--- config.mk ---
export PLATFORM = asap7
export DESIGN_NAME = mem_byte_requester
export DESIGN_NICKNAME = d
export VERILOG_FILES = /design/src/rtl/mem_byte_requester.sv
export SDC_FILE = /design/constraint.sdc
export NUM_CORES = 1
export LEC_CHECK = 0
export ABC_CLOCK_PERIOD_IN_PS = 420
export BUFFER_PORTS_ARGS = -buffer_cell BUFx4_ASAP7_75t_R
export CAP_MARGIN = 20
export CORE_MARGIN = 1.2
export CORE_UTILIZATION = 25
export CORNER = TC
export DETAILED_ROUTE_END_ITERATION = 10
export MAX_ROUTING_LAYER = M5
export PLACE_DENSITY = 0.49
export SLEW_MARGIN = 20
export SYNTH_ARGS = -nofsm -noshare
export SYNTH_HDL_FRONTEND = slang
export SYNTH_SLANG_ARGS = --single-unit
--- constraint.sdc ---
# times in ps, capacitances in fF
create_clock -name i_clk -period 420 [get_ports i_clk]
set_input_delay 84 -clock i_clk [delete_from_list [all_inputs] [get_ports i_clk]]
set_output_delay 84 -clock i_clk [all_outputs]
set_load 5 [all_outputs]
--- src/rtl/mem_byte_requester.sv ---
// Splits CPU byte/halfword/word accesses into sequential little-endian byte
// requests on the byte-wide memory port; assembles and extends load data.
module mem_byte_requester #(
  parameter int ADDR_WIDTH = 13
) (
  input  logic                  i_clk,
  input  logic                  i_rst_n,
  input  logic                  i_req,
  input  logic                  i_we,
  input  logic [1:0]            i_size,
  input  logic                  i_unsigned,
  input  logic [31:0]           i_addr,
  input  logic [31:0]           i_wdata,
  output logic [31:0]           o_rdata,
  output logic                  o_done,
  output logic                  o_busy,
  output logic                  o_mem_request,
  output logic                  o_mem_write,
  output logic [ADDR_WIDTH-1:0] o_mem_address,
  output logic [7:0]            o_mem_data,
  input  logic [7:0]            i_mem_data,
  input  logic                  i_mem_data_DV
);

  // state | meaning
  // IDLE  | no access in progress, accepting i_req
  // ISSUE | request for byte k is on the memory port
  // WAIT  | waiting for the memory response to byte k
  typedef enum logic [1:0] {
    IDLE  = 2'd0,
    ISSUE = 2'd1,
    WAIT  = 2'd2
  } state_t;

  state_t                state_q, state_d;
  logic                  we_q, uns_q;
  logic [1:0]            size_q;
  logic [1:0]            k_q, k_d, last_k;
  logic [ADDR_WIDTH-1:0] addr_q, mem_addr_d;
  logic [31:0]           wdata_q;
  logic [31:0]           asm_q, asm_d;
  logic [31:0]           rdata_d;
  logic                  mem_req_d, mem_write_d, done_d, accept;
  logic [7:0]            mem_data_d;
  logic                  unused_addr_hi;

  assign unused_addr_hi = ^i_addr[31:ADDR_WIDTH];
  assign o_busy         = (state_q != IDLE);
  assign last_k         = (size_q == 2'b00) ? 2'd0 : (size_q == 2'b01) ? 2'd1 : 2'd3;

  // Memory-port outputs are registered, so they are computed here for the
  // state being entered: a request shows up in the first cycle of ISSUE.
  always_comb begin
    state_d     = state_q;
    k_d         = k_q;
    asm_d       = asm_q;
    mem_req_d   = 1'b0;
    mem_write_d = o_mem_write;
    mem_addr_d  = o_mem_address;
    mem_data_d  = o_mem_data;
    done_d      = 1'b0;
    accept      = 1'b0;
    case (state_q)
      IDLE: begin
        if (i_req) begin
          accept      = 1'b1;
          state_d     = ISSUE;
          k_d         = 2'd0;
          asm_d       = '0;
          mem_req_d   = 1'b1;
          mem_write_d = i_we;
          mem_addr_d  = i_addr[ADDR_WIDTH-1:0];
          mem_data_d  = i_wdata[7:0];
        end
      end
      ISSUE: state_d = WAIT;
      WAIT: begin
        if (i_mem_data_DV) begin
          if (!we_q) asm_d[{k_q, 3'b000} +: 8] = i_mem_data;
          if (k_q != last_k) begin
            k_d        = k_q + 2'd1;
            state_d    = ISSUE;
            mem_req_d  = 1'b1;
            mem_addr_d = addr_q + ADDR_WIDTH'(k_d);
            mem_data_d = wdata_q[{k_d, 3'b000} +: 8];
          end else begin
            k_d     = 2'd0;
            state_d = IDLE;
            done_d  = 1'b1;
          end
        end
      end
      default: state_d = IDLE;
    endcase
  end

  always_comb begin
    case (size_q)
      2'b00:   rdata_d = {{24{~uns_q & asm_d[7]}}, asm_d[7:0]};
      2'b01:   rdata_d = {{16{~uns_q & asm_d[15]}}, asm_d[15:0]};
      default: rdata_d = asm_d;
    endcase
  end

  always_ff @(posedge i_clk or negedge i_rst_n) begin
    if (!i_rst_n) begin
      state_q       <= IDLE;
      k_q           <= 2'd0;
      asm_q         <= '0;
      we_q          <= 1'b0;
      uns_q         <= 1'b0;
      size_q        <= 2'b00;
      addr_q        <= '0;
      wdata_q       <= '0;
      o_mem_request <= 1'b0;
      o_mem_write   <= 1'b0;
      o_mem_address <= '0;
      o_mem_data    <= '0;
      o_done        <= 1'b0;
      o_rdata       <= '0;
    end else begin
      state_q       <= state_d;
      k_q           <= k_d;
      asm_q         <= asm_d;
      o_mem_request <= mem_req_d;
      o_mem_write   <= mem_write_d;
      o_mem_address <= mem_addr_d;
      o_mem_data    <= mem_data_d;
      o_done        <= done_d;
      if (accept) begin
        we_q    <= i_we;
        size_q  <= i_size;
        uns_q   <= i_unsigned;
        addr_q  <= i_addr[ADDR_WIDTH-1:0];
        wdata_q <= i_wdata;
      end
      if (done_d && !we_q) o_rdata <= rdata_d;
    end
  end

endmodule

# After elaboration in Yosys (flattened, before gate mapping)
# Cells that the tools add are included.
dict set report word_totals {
  ff_bits 141
  input_bits 80
  output_inout_bits 57
}
dict set report classes {
  n_addsub 3
  n_eq_ne 7
  n_shift 3
  mux 32
  bitwise 3
  reduce_logical 10
}
# operator n
set op_table {}
lappend op_table {{32-bit one-hot mux with 2 select lines} 2}
lappend op_table {{32-bit two-way mux} 3}
lappend op_table {{13-bit two-way mux} 3}
lappend op_table {{32-bit bitwise mux} 1}
lappend op_table {{8-bit by 7-bit variable shift with 32-bit output (first input constant)} 1}
lappend op_table {{32-bit by 6-bit indexed part select with 8-bit output} 1}
lappend op_table {{8-bit by 7-bit indexed part select with 32-bit output} 1}
lappend op_table {{13-bit one-hot mux with 2 select lines} 1}
lappend op_table {{8-bit two-way mux} 3}
lappend op_table {{8-bit one-hot mux with 2 select lines} 1}
lappend op_table {{2-bit two-way mux} 7}
lappend op_table {{13-bit by 2-bit adder with 13-bit output} 1}
lappend op_table {{1-bit two-way mux} 8}
lappend op_table {{5-bit negator with 7-bit output} 1}
lappend op_table {{2-bit != test (second input constant)} 3}
lappend op_table {{2-bit one-hot mux with 3 select lines} 1}
lappend op_table {{2-bit by 1-bit equality test with 1-bit output (second input constant)} 2}
lappend op_table {{2-bit logical NOT} 2}
lappend op_table {{2-bit one-hot mux with 2 select lines} 1}
lappend op_table {{2-bit AND reduction} 2}
lappend op_table {{4-bit AND reduction} 1}
lappend op_table {{2-bit nonzero test} 2}
lappend op_table {{3-bit AND reduction} 1}
lappend op_table {{2-bit by 1-bit adder with 2-bit output (second input constant)} 1}
lappend op_table {{other kinds (7)} 8}

# Logic depth before layout (Yosys ltp)
# Gate-level depths: netlist (run 1).
dict set report logic_depth {
  depth_word 8
  mapped_depth 10
  depth_no_buf 8
}

# Least setup slack after synthesis (run 1)
# Ideal clock, no wire load.
dict set report synth_path {
  path_kind {register -> register}
  from {register k_q[0]}
  to {register o_mem_address[12]}
  setup_ps 21.9
  arrival_ps 395.2
  required_ps 398.1
  path_slack_ps 3.0
  stages_incl_launch_ff 11
  path_buffers 3
  cell_sequence {DFFASRHQNx1 BUFx3 BUFx2 XNOR2x2 FAx1 INVx1 OR5x1 BUFx2 OR3x1 XNOR2x1 AO221x1}
}
dict set report synth_via {
  elab_chain_cells 5
  word_cells_on_any_way 8
  classes_between {add/sub: 2; eq/ne: 2; mux: 3; reduce/logical: 1}
}
# element line_no
set synth_lines {}
lappend synth_lines {{from (decl)} 38} ;# logic [1:0] k_q, k_d, last_k;
lappend synth_lines {{from (signal assigned)} 123} ;# k_q <= k_d;
lappend synth_lines {{2-bit by 1-bit adder with 2-bit output} 81} ;# k_d = k_q + 2'd1;
lappend synth_lines {{13-bit by 2-bit adder with 13-bit output} 84} ;# mem_addr_d = addr_q + ADDR_WIDTH'(k_d);
lappend synth_lines {{13-bit two-way mux} 80} ;# if (k_q != last_k) begin
lappend synth_lines {{13-bit two-way mux} 78} ;# if (i_mem_data_DV) begin
lappend synth_lines {{13-bit one-hot mux with 2 select lines} 63} ;# case (state_q)
lappend synth_lines {{to (signal assigned)} 127} ;# o_mem_address <= mem_addr_d;
lappend synth_lines {{to (decl)} 19} ;# output logic [ADDR_WIDTH-1:0] o_mem_address,
# Several ways; a longest one is shown, not always the timed one. The select of a mux whose other input is x is not followed.
# A chain may end at the register's enable or synchronous reset.

# Final worst setup path (run 1)
dict set report layout_path {
  from {register state_q[0]}
  to {register o_rdata[12]}
}
dict set report layout_via {
  elab_chain_cells 4
  word_cells_on_any_way 7
  classes_between {eq/ne: 1; mux: 3; bitwise: 1; reduce/logical: 2}
}
# element line_no
set layout_lines {}
lappend layout_lines {{from (decl)} 35} ;# state_t state_q, state_d;
lappend layout_lines {{from (signal assigned)} 122} ;# state_q <= state_d;
lappend layout_lines {{2-bit equality test / 2-bit logical NOT (equally long branches)} 63}
lappend layout_lines {{32-bit one-hot mux with 2 select lines} 63}
lappend layout_lines {{1-bit bitwise AND} 99} ;# 2'b00: rdata_d = {{24{~uns_q & asm_d[7]}}, asm_d[7:0]};
lappend layout_lines {{32-bit one-hot mux with 2 select lines} 98} ;# case (size_q)
lappend layout_lines {{to (signal assigned)} 137} ;# if (done_d && !we_q) o_rdata <= rdata_d;
lappend layout_lines {{to (decl)} 14} ;# output logic [31:0] o_rdata,
# Several ways; a longest one is shown, not always the timed one.

==> results.yml, run 1 <==
placed_design:
  place_hpwl_um: 1830
  numPortBuffers: 117
  place_congestion: 0.576
run_status:
  status: "finished clean"
global_route:
  grt_pass1_wl_um: 4010
  grt_pass1_vias: 6864
  gr-total-overflow: 0
  grt_usage_pct: 7.86
  grt_max_degree: 98
drt:
  ant_nets: 0
  vias: 7444
  drc: 0
  viasPerCell: 6.65
  drtIter0Drc: 165
  dr.pass1.iters: 4
  wl_per_cell_um: 2.35
  totalWireLength_um: 2630
sta:
  tns_ps: 0
  period_needed_ps: 375
  hold_viol: 0
  post-route-period-util_pct: 89.3
  slew_headroom_pct: 29.3
  tightest_slew_ps: 226
  setup_viol_count_final: 0
  maxSlewViolCount: 0
  timing.hold.ws_ps: 10.5
  rsz0062_at_grt: "false"
  clock_skew_ps: 7.00
  max_clock_freq_ghz: 2.67
logic_synthesis:
  synth.most_common_cell: "DFFASRHQNx1"
  synth_cell_types: 38
  synth_common_cells: "DFFASRHQNx1, INVx1, AO21x1, AND2x2, NOR2x1"
  synth_xor_area_share_pct: 1.21
  avgSynthCellArea_um2: 0.150
  yosys.area_share.simple_pct: 16.3
  yosysWarnings: 1
  synth_compound_area_share_pct: 24.6
  yosys.area.top_type: "DFFASRHQNx1"
  synthCells: 716
  synth_comb_area_leader: "compound AO/OA/AOI/OAI gates"
  synth_ff_type: "DFFASRHQNx1"
  synth_area_um2: 108
  async_reset_ff_share_pct: 100
  synth-seq-cells: 140
  synth_top_cell_area_share_pct: 49.3
  synth_fa_ha_area_share_pct: 0.190
  seq_area_frac_synth_pct: 49.3
  yosys-top-cells-area: "DFFASRHQNx1, AO21x1, OA211x2"
clock_network:
  cts_tree: "built"
  cts_buffer_depth: 2
  htree_levels: 4
  postCtsSetupRepairBufs: 0
  cts-root-buf: "BUFx4"
  path_clk_slew_ps: 16
  cts_num_sinks: 140
  holdBufCountCts: 0
  numCtsBuffers: 17
  clock_latency_ps: 87
  postCtsResizedCells: 0
power_and_ir_drop:
  finalPower_mw: 2.14
  leakage_nw: 91.0
  ir_worst_vdd_mv: 3.45
  power.density_nw_per_um2: 16100
critical_path:
  crit_buf_inv: 1
  path_max_fanout: 97
  cp_slowest_cell: "DFFASRHQNx1"
  critical_path_class: "flip-flop to flip-flop"
  required_ps: 496
  endpoint_kind: "flip-flop"
  cp-start-kind: "flip-flop"
  cp.arrival_ps: 451
  slowest_delay_ps: 104
  cp_top_family: "flip-flops"
  path_cells: "AND3x1, BUFx10, NOR2x1, OA211x2, OA22x2"
floorplan:
  ios: 137
  die_x_um: 23.1
  fp-row-count: 76
  start_util_pct: 25.4
  fp.dieArea_um2: 536
  core_um2: 424
  die_h_um: 23.1
cells_and_area:
  num_antenna_cells: 0
  fin_util_pct: 31.3
  nets: 1035
  syn2layout_area_growth_pct: 23.4
  layout-drive-gt1-share_pct: 34.2
  nFillCells: 1985
worst_hold_path:
  hold_path.class: "input pin to async pin"
flow_run:
  max_cap_violations: 0
[worst reg2reg max path, delay by kind of cell, from the launching register on]
family | cells | stage delay (ps)
AND/OR/NAND/NOR | 2 | 158
flip-flops | 1 | 104
AO/OA/AOI/OAI | 2 | 70
buffers and inverters | 1 | 35
[placed cells by master (no fill, tap or decap), types with 6 or more instances in the layout]
cell type and instances:
DFFASRHQNx1 140, AO22x1 14, NAND2x1 43, BUFx10 20, AO21x1 62, AO32x1 10, BUFx3 13, AND3x1 18
BUFx4 118, OA211x2 39, OR3x1 25, AOI21x1 6, OA21x2 32, AO31x2 16, OA22x2 8, AND2x2 48
AO221x1 18, TIEHIx1 140, NOR2x1 47, OAI21x1 8, INVx1 93
[final cells by class]
type / count / area [µm²] / share of cell area [%]
flip-flops and latches: 140 / 53.1 / 40.0
multi-input cells: 423 / 45.5 / 34.3
repair buffers: 135 / 13.9 / 10.4
tie cells: 140 / 6.12 / 4.61
clock buffers: 25 / 4.75 / 3.58
well taps: 152 / 4.43 / 3.34
inverters: 97 / 4.37 / 3.29
clock inverters: 7 / 0.598 / 0.450
[worst paths after layout]
check                                 start               end  slack, ps  cells past startpoint
max reg2reg                      state_q[0]       o_rdata[12]         45                      5
max                              state_q[0]       o_rdata[12]         45                      5
min reg2reg                o_mem_address[8]  o_mem_address[8]         58                      1
min                                 i_rst_n       wdata_q[12]         10                      1
min in group i_clk               i_wdata[9]        wdata_q[9]         26                      2
max in group asynchronous           i_rst_n        o_rdata[2]        291                      2
[power by group]
group          internal [mW]  total [mW]  switching (mW)
Sequential             0.585       0.687           0.102
Combinational          0.487        1.05           0.563
Clock                  0.237       0.401           0.164
Total                   1.31        2.14           0.829
[registers in the layout, summed over array words and instances, names as in the netlist]
register and count:
asm_q 32, o_rdata 32, wdata_q 32, addr_q 13, o_mem_address 13, o_mem_data 8, k_q 2, size_q 2
state_q 2, o_done 1, o_mem_request 1, o_mem_write 1, uns_q 1
[routing by layer]
metal,GRT usage (%),vias up,part of all wire [%],routed length (µm)
M7,-,-,0,0
M6,-,0,0,0
M5,1.42,0,2.5,66
M4,2.37,52,7.8,205
M3,11.2,364,46,1220
M2,14.7,4264,43,1140
M1,-,2764,-,-
[cell families (layout without fill, tap and decap cells)]
| logic type | Yosys count | after routing |
|---|---|---|
| AOI/OAI and AO/OA | 218 | 218 |
| and+or+nand+nor | 196 | 196 |
| buffers and inverters | 152 | 264 |
| DFF | 140 | 140 |
| xor gates and xnor gates | 8 | 8 |
| adders and majority gates | 1 | 1 |
| other | 1 | 140 |
[metrics by stage]
step	setup slack (ps)	instances	instance area, µm²
CTS	50.9	1119	133
global placement	60.2	1087	127
floorplan	2.95	855	114
global route	34.0	1119	133
detailed placement	52.4	1087	127
finish	45.0	1119	133
Power figures use the tool's default switching activity.
==> run 2, diff against run 1 <==
- ABC_AREA: not set -> 1
==> results.yml, run 2 <==
sta:
  hold_viol: 0
  tightest_slew_ps: 190
  slew_headroom_pct: 40.7
  tns_ps: 0
  setup_viol_count_final: 0
  period_needed_ps: 379
  post-route-period-util_pct: 90.3
  layout_setup_ws_ps: 40.7
  max_clock_freq_ghz: 2.64
  maxSlewViolCount: 0
  rsz0062_at_grt: "false"
  clock_skew_ps: 5.60
drt:
  totalWireLength_um: 2480
  vias: 7073
  ant_nets: 0
  m3WireLength_um: 1120
  viasPerCell: 6.15
  drtIter0Drc: 128
  wirelength_m2_um: 1100
  dr.pass1.iters: 4
  drc: 0
  wl_per_cell_um: 2.16
  wl_m4_um: 151
global_route:
  grt_usage_pct: 7.51
  grt_pass1_wl_um: 3780
  grt_max_degree: 54
  gr-total-overflow: 0
  grt_pass1_vias: 6643
clock_network:
  cts-root-buf: "BUFx4"
  holdBufCountCts: 0
  cts_tree: "built"
  clock_latency_ps: 87
  cts_buffer_depth: 2
  numCtsBuffers: 17
  cts_num_sinks: 140
  htree_levels: 4
  path_clk_slew_ps: 16
  postCtsResizedCells: 0
  postCtsSetupRepairBufs: 0
power_and_ir_drop:
  pwr-share-seq_pct: 32.4
  leakage_nw: 91.1
  finalPower_mw: 2.12
  power.density_nw_per_um2: 15900
  combPwrFrac_pct: 50.2
  switching_power_mw: 0.918
  internal_power_mw: 1.20
  power.share.switching_pct: 43.3
  p_clk_share_pct: 17.4
  ir_worst_vdd_mv: 4.05
run_status:
  status: "finished clean"
logic_synthesis:
  synth_common_cells: "DFFASRHQNx1, INVx1, NOR2x1, AO21x1, NAND2x1"
  yosys.area_share.simple_pct: 19.5
  synth.most_common_cell: "DFFASRHQNx1"
  async_reset_ff_share_pct: 100
  synth_top_cell_area_share_pct: 49.4
  synthCells: 725
  yosysWarnings: 1
  yosys.area.top_type: "DFFASRHQNx1"
  yosys-top-cells-area: "DFFASRHQNx1, NOR2x1, AOI21x1"
  synth_cell_types: 30
  synth_fa_ha_area_share_pct: 0.190
  synth_compound_area_share_pct: 22.8
  synth_ff_type: "DFFASRHQNx1"
  seq_area_frac_synth_pct: 49.4
  synth_area_um2: 107
  synth_comb_area_leader: "compound AO/OA/AOI/OAI gates"
  avgSynthCellArea_um2: 0.148
  synth-seq-cells: 140
  synth_xor_area_share_pct: 0.896
critical_path:
  critical_path_class: "flip-flop to flip-flop"
  endpoint_kind: "flip-flop"
  cp-start-kind: "flip-flop"
  required_ps: 485
  path_max_fanout: 16
  cp.arrival_ps: 445
floorplan:
  die_x_um: 23.1
  die_h_um: 23.1
  fp-row-count: 76
  start_util_pct: 25.3
  core_um2: 424
  ios: 137
  fp.dieArea_um2: 535
cells_and_area:
  nFillCells: 2030
  syn2layout_area_growth_pct: 24.5
  fin_util_pct: 31.5
  top_regs: "asm_q (32), o_rdata (32), wdata_q (32)"
  num_antenna_cells: 0
  nets: 1066
  layout-drive-gt1-share_pct: 25.7
  mostFrequentLayoutCells: "DFFASRHQNx1, TIEHIx1, BUFx4, INVx1, NOR2x1"
  finish.instance_area_um2: 134
placed_design:
  place_hpwl_um: 1820
  place_ws_ps: 10.8
  placed_area_um2: 129
  place_congestion: 0.570
  numPortBuffers: 117
worst_hold_path:
  hold_path.class: "input pin to async pin"
flow_run:
  max_cap_violations: 0
run 2: cell types whose count changed after synthesis, sizes merged, moves of 16 or more:
cell   delta
AOI21    +54
NAND2    +30
OA21     -29
NOR2     +38
OA211    -39
OAI21    +49
OR3      -24
AO31     -16
AO221    -18
BUF      -20
run 2: per-layer routing:
metal  part of all wire, %  track usage [%]  up-vias
M7                       0                -        -
M6                       0                -        0
M5                     4.5             2.35        0
M4                     6.1             1.77       89
M3                      45             10.5      289
M2                      44             13.8     3990
M1                       -                -     2705
run 2: cell families (layout without fill, tap and decap cells):
logic type / after synthesis / count (layout)
AO/OA/AOI/OAI: 220 / 220
XOR/XNOR: 6 / 6
adder cells (fa/ha/maj): 1 / 1
buffers and inverters: 136 / 270
flip-flops: 140 / 140
other: 1 / 140
AND/OR/NAND/NOR: 221 / 221
run 2: per-stage QoR:
step | std cells | hold slack [ps]
floorplan | 864 | 54.5
global placement | 1117 | 56.1
detailed placement | 1117 | 56.4
CTS | 1149 | 18.1
global route | 1150 | 15.0
finish | 1150 | 21.4
run 2: worst paths after layout:
| check | startpoint | end | slack (ps) | cells past startpoint |
|---|---|---|---|---|
| hold reg to reg | asm_q[27] | asm_q[27] | 56 | 1 |
| setup reg to reg | state_q[1] | o_rdata[18] | 41 | 9 |
| max in group asynchronous | i_rst_n | o_mem_address[5] | 278 | 2 |
| hold / removal | i_rst_n | o_rdata[18] | 21 | 1 |
| min in group i_clk | i_size[1] | size_q[1] | 24 | 2 |
| setup / recovery | state_q[1] | o_rdata[18] | 41 | 9 |
run 2: layout make-up:
cell class | count | area (µm²) | share of cell area (%)
clock inverters | 12 | 1.09 | 0.818
clock buffers | 20 | 3.72 | 2.78
multi-input cells | 448 | 46.6 | 34.9
well taps | 152 | 4.43 | 3.32
flip-flops and latches | 140 | 53.1 | 39.7
repair buffers | 137 | 14.1 | 10.5
tie cells | 140 | 6.12 | 4.58
inverters | 101 | 4.53 | 3.39
run 2: worst max-delay path, cell delays in order (launching register included):
cell,delay [ps]
DFFASRHQNx1,80
INVx3,29
NAND2x2,49
INVx2,48
NAND2x2,42
NAND2x2,16
AOI21x1,20
OAI21x1,14
BUFx6f,29
AOI21x1,18
run 2: power groups by stage:
| stage | clock, mW | combinational [mW] | sequential [mW] |
|---|---|---|---|
| global route | 0.393 | 1.12 | 0.698 |
| finish | 0.369 | 1.06 | 0.687 |
| global placement | 0 | 1.07 | 0.698 |
| CTS | 0.378 | 1.08 | 0.689 |
| detailed placement | 0 | 1.07 | 0.696 |
| floorplan | 0 | 0.859 | 0.680 |
==> run 3, diff against run 2 <==
- BUFFER_PORTS_ARGS: -buffer_cell BUFx4_ASAP7_75t_R -> -buffer_cell BUFx2_ASAP7_75t_R
- PLACE_DENSITY: 0.49 -> not set
- PLACE_DENSITY_LB_ADDON: not set -> 0.25
==> results.yml, run 3 (same netlist as run 2, synthesis figures left out) <==
drt:
  wl_per_cell_um: 2.21
  drtIter0Drc: 213
  wl_m4_um: 158
  viasPerCell: 6.12
  m3WireLength_um: 1160
  ant_nets: 0
  wirelength_m2_um: 1100
  totalWireLength_um: 2550
  drc: 0
  dr.pass1.iters: 4
  vias: 7037
cells_and_area:
  top_regs: "asm_q (32), o_rdata (32), wdata_q (32)"
  multi_input_comb_area_um2: 46.6
  nFillCells: 2053
  layout-drive-gt1-share_pct: 25.6
  nets: 1065
  num_antenna_cells: 0
  syn2layout_area_growth_pct: 21.6
  fin_util_pct: 30.8
  fin_cells: 1149
  mostFrequentLayoutCells: "DFFASRHQNx1, TIEHIx1, BUFx2, INVx1, NOR2x1"
  seqCellArea_um2: 53.1
sta:
  tns_ps: 0
  clock_skew_ps: 6.96
  rsz0062_at_grt: "false"
  hold_viol: 0
  post-route-period-util_pct: 90.3
  timing.hold.ws_ps: 15.5
  maxSlewViolCount: 0
  slew_headroom_pct: 41.7
  setup_viol_count_final: 0
  period_needed_ps: 379
  tightest_slew_ps: 187
  max_clock_freq_ghz: 2.64
placed_design:
  place_congestion: 0.565
  place_hpwl_um: 1830
  numPortBuffers: 117
  dp.cells: 1116
flow_run:
  max_cap_violations: 0
clock_network:
  htree_levels: 4
  cts-root-buf: "BUFx4"
  clock_latency_ps: 89
  holdBufCountCts: 0
  cts_num_sinks: 140
  cts_buffer_depth: 2
  cts_tree: "built"
  postCtsResizedCells: 0
  numCtsBuffers: 17
  postCtsSetupRepairBufs: 0
  path_clk_slew_ps: 17
global_route:
  grt_pass1_wl_um: 3870
  grt_max_degree: 75
  grt_pass1_vias: 6774
  gr-total-overflow: 0
  grt_usage_pct: 7.68
critical_path:
  r2r_start: "state_q[0]"
  cp_slowest_cell: "DFFASRHQNx1"
  endpoint_kind: "flip-flop"
  path_common_cell: "NAND2x2"
  cp.arrival_ps: 443
  crit_start: "state_q[0]"
  critical_path_class: "flip-flop to flip-flop"
  cp-start-kind: "flip-flop"
  rrSetupSlack_ps: 41
  path_cells: "NAND2x2, INVx2, NAND2x2, NAND2x2, AOI21x1, OAI21x1, AOI21x1"
  slowest_delay_ps: 107
  required_ps: 484
  path_max_fanout: 16
power_and_ir_drop:
  internal_power_mw: 1.15
  pwr-share-seq_pct: 33.4
  p_clk_share_pct: 18.1
  finalPower_mw: 2.08
  switching_power_mw: 0.927
  power.share.switching_pct: 44.7
  ir_worst_vdd_mv: 4.33
  combPwrFrac_pct: 48.5
  leakage_nw: 84.1
  power.density_nw_per_um2: 15900
worst_hold_path:
  hold_path.class: "input pin to flip-flop"
  hp-start: "i_size[1]"
floorplan:
  start_util_pct: 25.3
  fp.dieArea_um2: 535
  die_x_um: 23.1
  die_h_um: 23.1
  ios: 137
  fp-row-count: 76
  core_um2: 424
run_status:
  status: "finished clean"
[run 3: layout make-up]
class                   count  area share, %
well taps                 152           3.39
clock buffers              18           2.71
multi-input cells         448           35.7
inverters                 101           3.47
repair buffers            136           8.04
clock inverters            14           1.36
tie cells                 140           4.69
flip-flops and latches    140           40.6
[run 3: per-layer routing]
layer / GRT usage (%) / vias to the layer above / part of all wire [%]
M2: 14.0 / 3985 / 43
M1: - / 2703 / -
M4: 2.00 / 91 / 6.2
M7: - / - / 0
M6: - / 0 / 0
M5: 2.35 / 0 / 4.7
M3: 10.8 / 258 / 46
[run 3: path summary, 6_finish.rpt]
path	to	depth (start not counted)
min in group asynchronous	o_mem_request	2
worst max register to register	o_rdata[17]	7
max in group asynchronous	o_mem_address[3]	3
worst min register to register	asm_q[23]	1
worst max-delay path	o_rdata[17]	7
worst min-delay path	size_q[1]	2
[run 3: per-stage QoR]
stage / setup WS (ps) / area (µm²)
2_1_floorplan: 57.5 / 113
3_3_place_gp: 41.1 / 125
3_5_place_dp: 39.1 / 125
4_1_cts: 37.7 / 131
5_1_grt: 18.2 / 131
6_report: 40.6 / 131
[run 3: worst max-delay path: cells and delay by family, from the launching register on]
family	cells	cell delay, ps
AND/OR/NAND/NOR	3	93
flip-flops	1	107
AO/OA/AOI/OAI	3	106
buffers and inverters	1	36
[run 3: power groups by stage]
| stage | Sequential [mW] | Combinational, mW | Clock, mW |
|---|---|---|---|
| floorplan | 0.680 | 0.859 | 0 |
| global placement | 0.704 | 1.02 | 0 |
| detailed placement | 0.703 | 1.02 | 0 |
| CTS | 0.696 | 1.02 | 0.386 |
| global route | 0.705 | 1.07 | 0.398 |
| finish | 0.694 | 1.01 | 0.375 |
